$ cat src/rtl/data_memory.sv
// data_memory: word-addressed RAM with a combinational read port and a
// single-edge synchronous clear.
//   - Depth is 2**ADDR_WIDTH words of DATA_WIDTH bits. Every address is
//     valid; addresses do not wrap or alias.
//   - Writes happen on the rising clk edge and can be read from the next cycle.
//   - The read path has no latency. ReadData is all zeros while MemRead is low.
//   - rst is synchronous and active low. It clears every word in one edge,
//     and it overrides a write requested in the same cycle.
// Optional build macro DATA_MEMORY_FWD_EN:
//   When defined, a simultaneous read and write (with rst high) forwards
//   WriteData straight to ReadData.
//   When undefined, ReadData shows the stored word until the write edge.
module data_memory #(
    parameter int ADDR_WIDTH = 8,
    parameter int DATA_WIDTH = 8
) (
    input  logic                  clk,
    input  logic                  rst,
    input  logic [ADDR_WIDTH-1:0] Address,
    input  logic [DATA_WIDTH-1:0] WriteData,
    input  logic                  MemRead,
    input  logic                  MemWrite,
    output logic [DATA_WIDTH-1:0] ReadData
);

    localparam int DEPTH = 1 << ADDR_WIDTH;

    // Flop-based array: a RAM macro could not clear all words in one edge.
    logic [DATA_WIDTH-1:0] mem_q [DEPTH];
    logic [DATA_WIDTH-1:0] mem_d [DEPTH];

    // Next memory contents. Only a write enable of exactly 1 modifies a word.
    always_comb begin
        mem_d = mem_q;
        if (MemWrite == 1'b1) begin
            mem_d[Address] = WriteData;
        end
    end

    // Storage register. Reset clears every word and discards any pending write.
    always_ff @(posedge clk) begin
        if (!rst) begin
            for (int i = 0; i < DEPTH; i++) begin
                mem_q[i] <= '0;
            end
        end else begin
            mem_q <= mem_d;
        end
    end

    // Combinational read port, gated to zero when no read is requested.
    always_comb begin
        ReadData = '0;
        if (MemRead == 1'b1) begin
`ifdef DATA_MEMORY_FWD_EN
            if (MemWrite == 1'b1 && rst == 1'b1) begin
                ReadData = WriteData;
            end else begin
                ReadData = mem_q[Address];
            end
`else
            ReadData = mem_q[Address];
`endif
        end
    end

endmodule

$ cat config.mk
export PLATFORM = asap7
export DESIGN_NAME = data_memory
export DESIGN_NICKNAME = d
export VERILOG_FILES = /design/src/rtl/data_memory.sv
export SDC_FILE = /design/constraint.sdc
export NUM_CORES = 2
export LEC_CHECK = 0
export BUFFER_PORTS_ARGS = -buffer_cell BUFx2_ASAP7_75t_R
export CAP_MARGIN = 20
export CORE_MARGIN = 1.5
export CORE_UTILIZATION = 25
export CORNER = BC
export DETAILED_ROUTE_END_ITERATION = 16
export GPL_ROUTABILITY_DRIVEN = 0
export GPL_TIMING_DRIVEN = 0
export PLACE_DENSITY = 0.46
export SYNTH_ARGS = -nofsm -noshare
export SYNTH_HDL_FRONTEND = slang
export SYNTH_SLANG_ARGS = --single-unit
$ cat constraint.sdc
# times in ps, capacitances in fF
create_clock -name clk -period 370 [get_ports clk]
set_input_delay 74 -clock clk [delete_from_list [all_inputs] [get_ports clk]]
set_output_delay 74 -clock clk [all_outputs]
set_load 1 [all_outputs]
Word level (Yosys, flattened, before mapping) --
Index checks and enable logic that the tools add are counted.
Word-level totals: flip-flop bits (word level) 2048, bits of input ports 20, output and inout port bits 8, word-level logic and storage cells 267
Operators by class: order comparisons 2, multiplexer cells 7, bitwise operators 1, reductions and logical operators 1
Operators by type and width (count):
- 2048-bit bitwise mux | 1
- 8-bit binary-select mux with 8-bit select | 1
- 8-bit demux with 8-bit select | 1
- 8-bit 2-to-1 mux | 4
- 9-bit >= comparator, second input constant | 1
- 9-bit by 1-bit less-than comparator with 1-bit output, second input constant | 1
- 8-bit inverter with 9-bit output | 1
- 1-bit logical AND | 1

Depth between registers and ports, before layout --
word-level depth 6, gate-level depth with buffers 11, gate-level depth less buffers 7

Worst setup path before layout --
Ideal clock, no wire load.
path kind input -> output, start point input port Address[0], end point output port ReadData[0], arrival 264.6 ps, data required time 296.0 ps, path slack 31.4 ps, stages on the path 10, path buffers 5, cell sequence BUFx6f -> BUFx12f -> BUFx4f -> BUFx2 -> BUFx2 -> OA211x2 -> OA33x2 -> AO21x1 -> AND5x1 -> AO22x2
On the way: longest elaborated chain between the ends 5
RTL lines:
- start: declaration | RTL line 19 | input logic [ADDR_WIDTH-1:0] Address,
- 8-bit inverter with 9-bit output (implied by the code) | RTL line 62 | ReadData = mem_q[Address];
- 8-bit binary-select mux with 8-bit select | RTL line 62
- 8-bit 2-to-1 mux (implied by the code) (2 in series) | RTL line 62
- 8-bit 2-to-1 mux | RTL line 54 | if (MemRead == 1'b1) begin
- end: declaration | RTL line 23 | output logic [DATA_WIDTH-1:0] ReadData
No other way between the ends. The select of a mux whose other input is x is not followed.

Final worst setup path --
start point input port Address[0], end point output port ReadData[4]
Same word-level chain as after synthesis.

==> qor.csv <==
metric,value,unit
post-synthesis compound-gate area fraction,0.310,
Via Count,120000,
first-pass GRT wire length,81000,um
Top Registers,mem_q (2048),
Reg power frac,0.454,
NetSw,4.53,mW
Root Driver,BUFx16f,
CP Launch Type,input port,
status,finished with violations,
"Clk pin slew, worst setup/hold paths",15,ps
fin worst setup slack,-111,ps
max cap viols,0,
DIE WIDTH,79.4,um
final slew viol count,0,
detailed placer's ending HPWL,46000,um
Syn. warnings,1,
Worst-Margin Slew,165,ps
max reg flops,2048,
fin cells,12600,
Post-Synthesis Cells,11300,
sequential area share after synthesis,0.410,
Min-Delay Path Class,in2reg,
most frequent cells in the layout,"OA211x2, NAND2x1, DFFHQNx1",
# fillers,25900,
Post-Route WL,63300,um
xor/xnor cell area share of the yosys netlist,0,
GRT Residual Overflow,0,
Critical Path AT,407,ps
DR WL/cell,5.01,um
type of the worst setup path,in2out,
DRC Markers,0,
clock power share,0.449,
clock latency on the worst-skew pair,114,ps
Final Instance Area,1570,um^2
DIE AREA,6300,um^2
crit share post-route,1.30,
# IOs,28,
Pre-Repair DR Iteration Count,6,
clk buf depth,4,
"leading cell type in the layout, fill and taps excluded",OA211x2,
Pleak,1090,nW
P_int,13.9,mW
DR vias/cell,9.49,
NumNets Final,11600,
Pwr per Cell Area,11700,nW/um^2
Post-Syn Area per Cell,0.129,um^2
cell area after synthesis,1460,um^2
Final min period,481,ps
Starting Density,0.251,
DIE HEIGHT,79.4,um
Peak VDD IR,0.00889,V
vias in the first global route,94600,
clk sink count,2048,
Fin. Hold Viols,0,
Placement Setup Slack,-144,ps
Iter 0 DRT Violations,4021,
required time at the worst-slack endpoint,296,ps
Fmax achieved,2080,MHz
post-route ant nets,0,
Comb power frac,0.096,
Biggest register,mem_q,
number of port buffers,15,
RSZ-0062 raised after global routing,true,
Yosys reg bits,2048,
H-tree depth,3,
unique cell type count in the Yosys netlist,28,
Post-DP Area,1490,um^2
CTS Buf Count,116,
largest area contributor in the netlist,DFFHQNx1,
Diodes inserted,0,
placed cell count,12300,
"Core Util, Final",0.270,
post-synthesis adder-cell area fraction,0,
most area-consuming cells after synthesis,"DFFHQNx1, OA211x2, NAND2x1",
Overall Global Routing Usage,0.114,
CP max FO,10,
Core Rows,282,
CTS tree,done,
failing checks,negative setup slack,
Sw Share,0.246,
# setup viols final,8,
core footprint,5810,um^2
share of layout cells above drive strength 1,0.434,
Area Overhead vs Synth,7.75,%
largest family of logic cells by synthesized area,compound AO/OA/AOI/OAI gates,
Final Skew,0,ps
Post-Syn Nets,11400,
Synth top area share,0.410,
simple-gate share of the synthesized area,0.185,
largest net degree at the start of global routing,25,
crit end category,output port,
relative slew slack,0.485,
-- synthesized netlist by cell type (all sizes together) --
| cell | number |
|---|---|
| INV | 908 |
| OA33 | 128 |
| OR3 | 144 |
| AND2 | 37 |
| AO222 | 62 |
| OAI21 | 124 |
| AND5 | 16 |
| OR4 | 5 |
| AO33 | 1 |
| AO22 | 8 |
| AND4 | 4 |
| AND3 | 13 |
| OR2 | 251 |
| AO21 | 794 |
| BUF | 1310 |
| NAND2 | 2466 |
| DFFHQN | 2048 |
| AO31 | 1 |
| NOR2 | 129 |
| OA211 | 2883 |
-- stage by stage --
step / setup TNS, ps / power, mW / hold slack, ps
2_1_floorplan: 0 / 9.75 / 55.0
3_3_place_gp: -45910 / 10.3 / 55.9
3_5_place_dp: -45732 / 10.3 / 55.7
4_1_cts: -714 / 18.4 / 0.0403
5_1_grt: -785 / 18.7 / 23.7
6_report: -801 / 18.4 / 32.3
-- critical path: stages --
cell and delay, ps:
BUFx12f 10, BUFx3 22, BUFx12f 16, BUFx6f 20, BUFx3 23, BUFx2 31
OA211x2 32, OA33x2 30, AO21x1 32, AND5x2 37, AO22x2 26, BUFx3 16
-- logic make-up after synthesis --
family          after synthesis
compound gates             4001
simple gates               3065
flops                      2048
buf+inv                    2218
-- metal layers --
metal  vias to the layer above  track usage  wire length [um]
M5                          51       0.0238              2060
M2                       70400        0.261             24400
M3                        8669        0.223             29200
M7                           -     0.000633                45
M4                         831       0.0480              7580
M1                       40000            -                 -
M6                           6      0.00114                86
-- cell type report --
class                           instances  area [um^2]  area share
Buffer                               1308          106      0.0675
Clock buffer                          178         60.7      0.0387
Clock inverter                         30         3.19     0.00203
Inverter                              908         39.7      0.0253
Multi-Input combinational cell       7067          724       0.461
Sequential cell                      2048          597       0.380
Tap cell                              990         28.9      0.0184
Timing Repair Buffer                  118         11.6     0.00740
-- path summary, 6_finish.rpt --
check,from,slack [ps],endpoint,depth (start not counted)
hold / removal,WriteData[3],32,mem_q[67],5
setup / recovery,Address[0],-111,ReadData[4],12
hold reg to reg,mem_q[1258],56,mem_q[1258],2
setup reg to reg,mem_q[62],265,mem_q[62],4
-- timing repair --
| item | in CTS | in global routing |
|---|---|---|
| hold buffers | 49 | 0 |
| endpoints found under the setup margin | 8 | 8 |
| hold endpoints to repair | 177 | 0 |
| gates resized for setup | 247 | 31 |
| pin swaps | 31 | 21 |
| gates cloned | 13 | 1 |
| setup buffers | 32 | 9 |
-- power by group through the flow --
| stage | Sequential, mW | Clock [mW] | Combinational, mW |
|---|---|---|---|
| 6_report | 8.37 | 8.28 | 1.78 |
| 5_1_grt | 8.36 | 8.53 | 1.79 |
| 4_1_cts | 8.39 | 8.29 | 1.73 |
| 3_5_place_dp | 8.67 | 0 | 1.65 |
| 3_3_place_gp | 8.67 | 0 | 1.65 |
| 2_1_floorplan | 8.67 | 0 | 1.08 |
No activity file was read; power rests on OpenSTA's default activity.
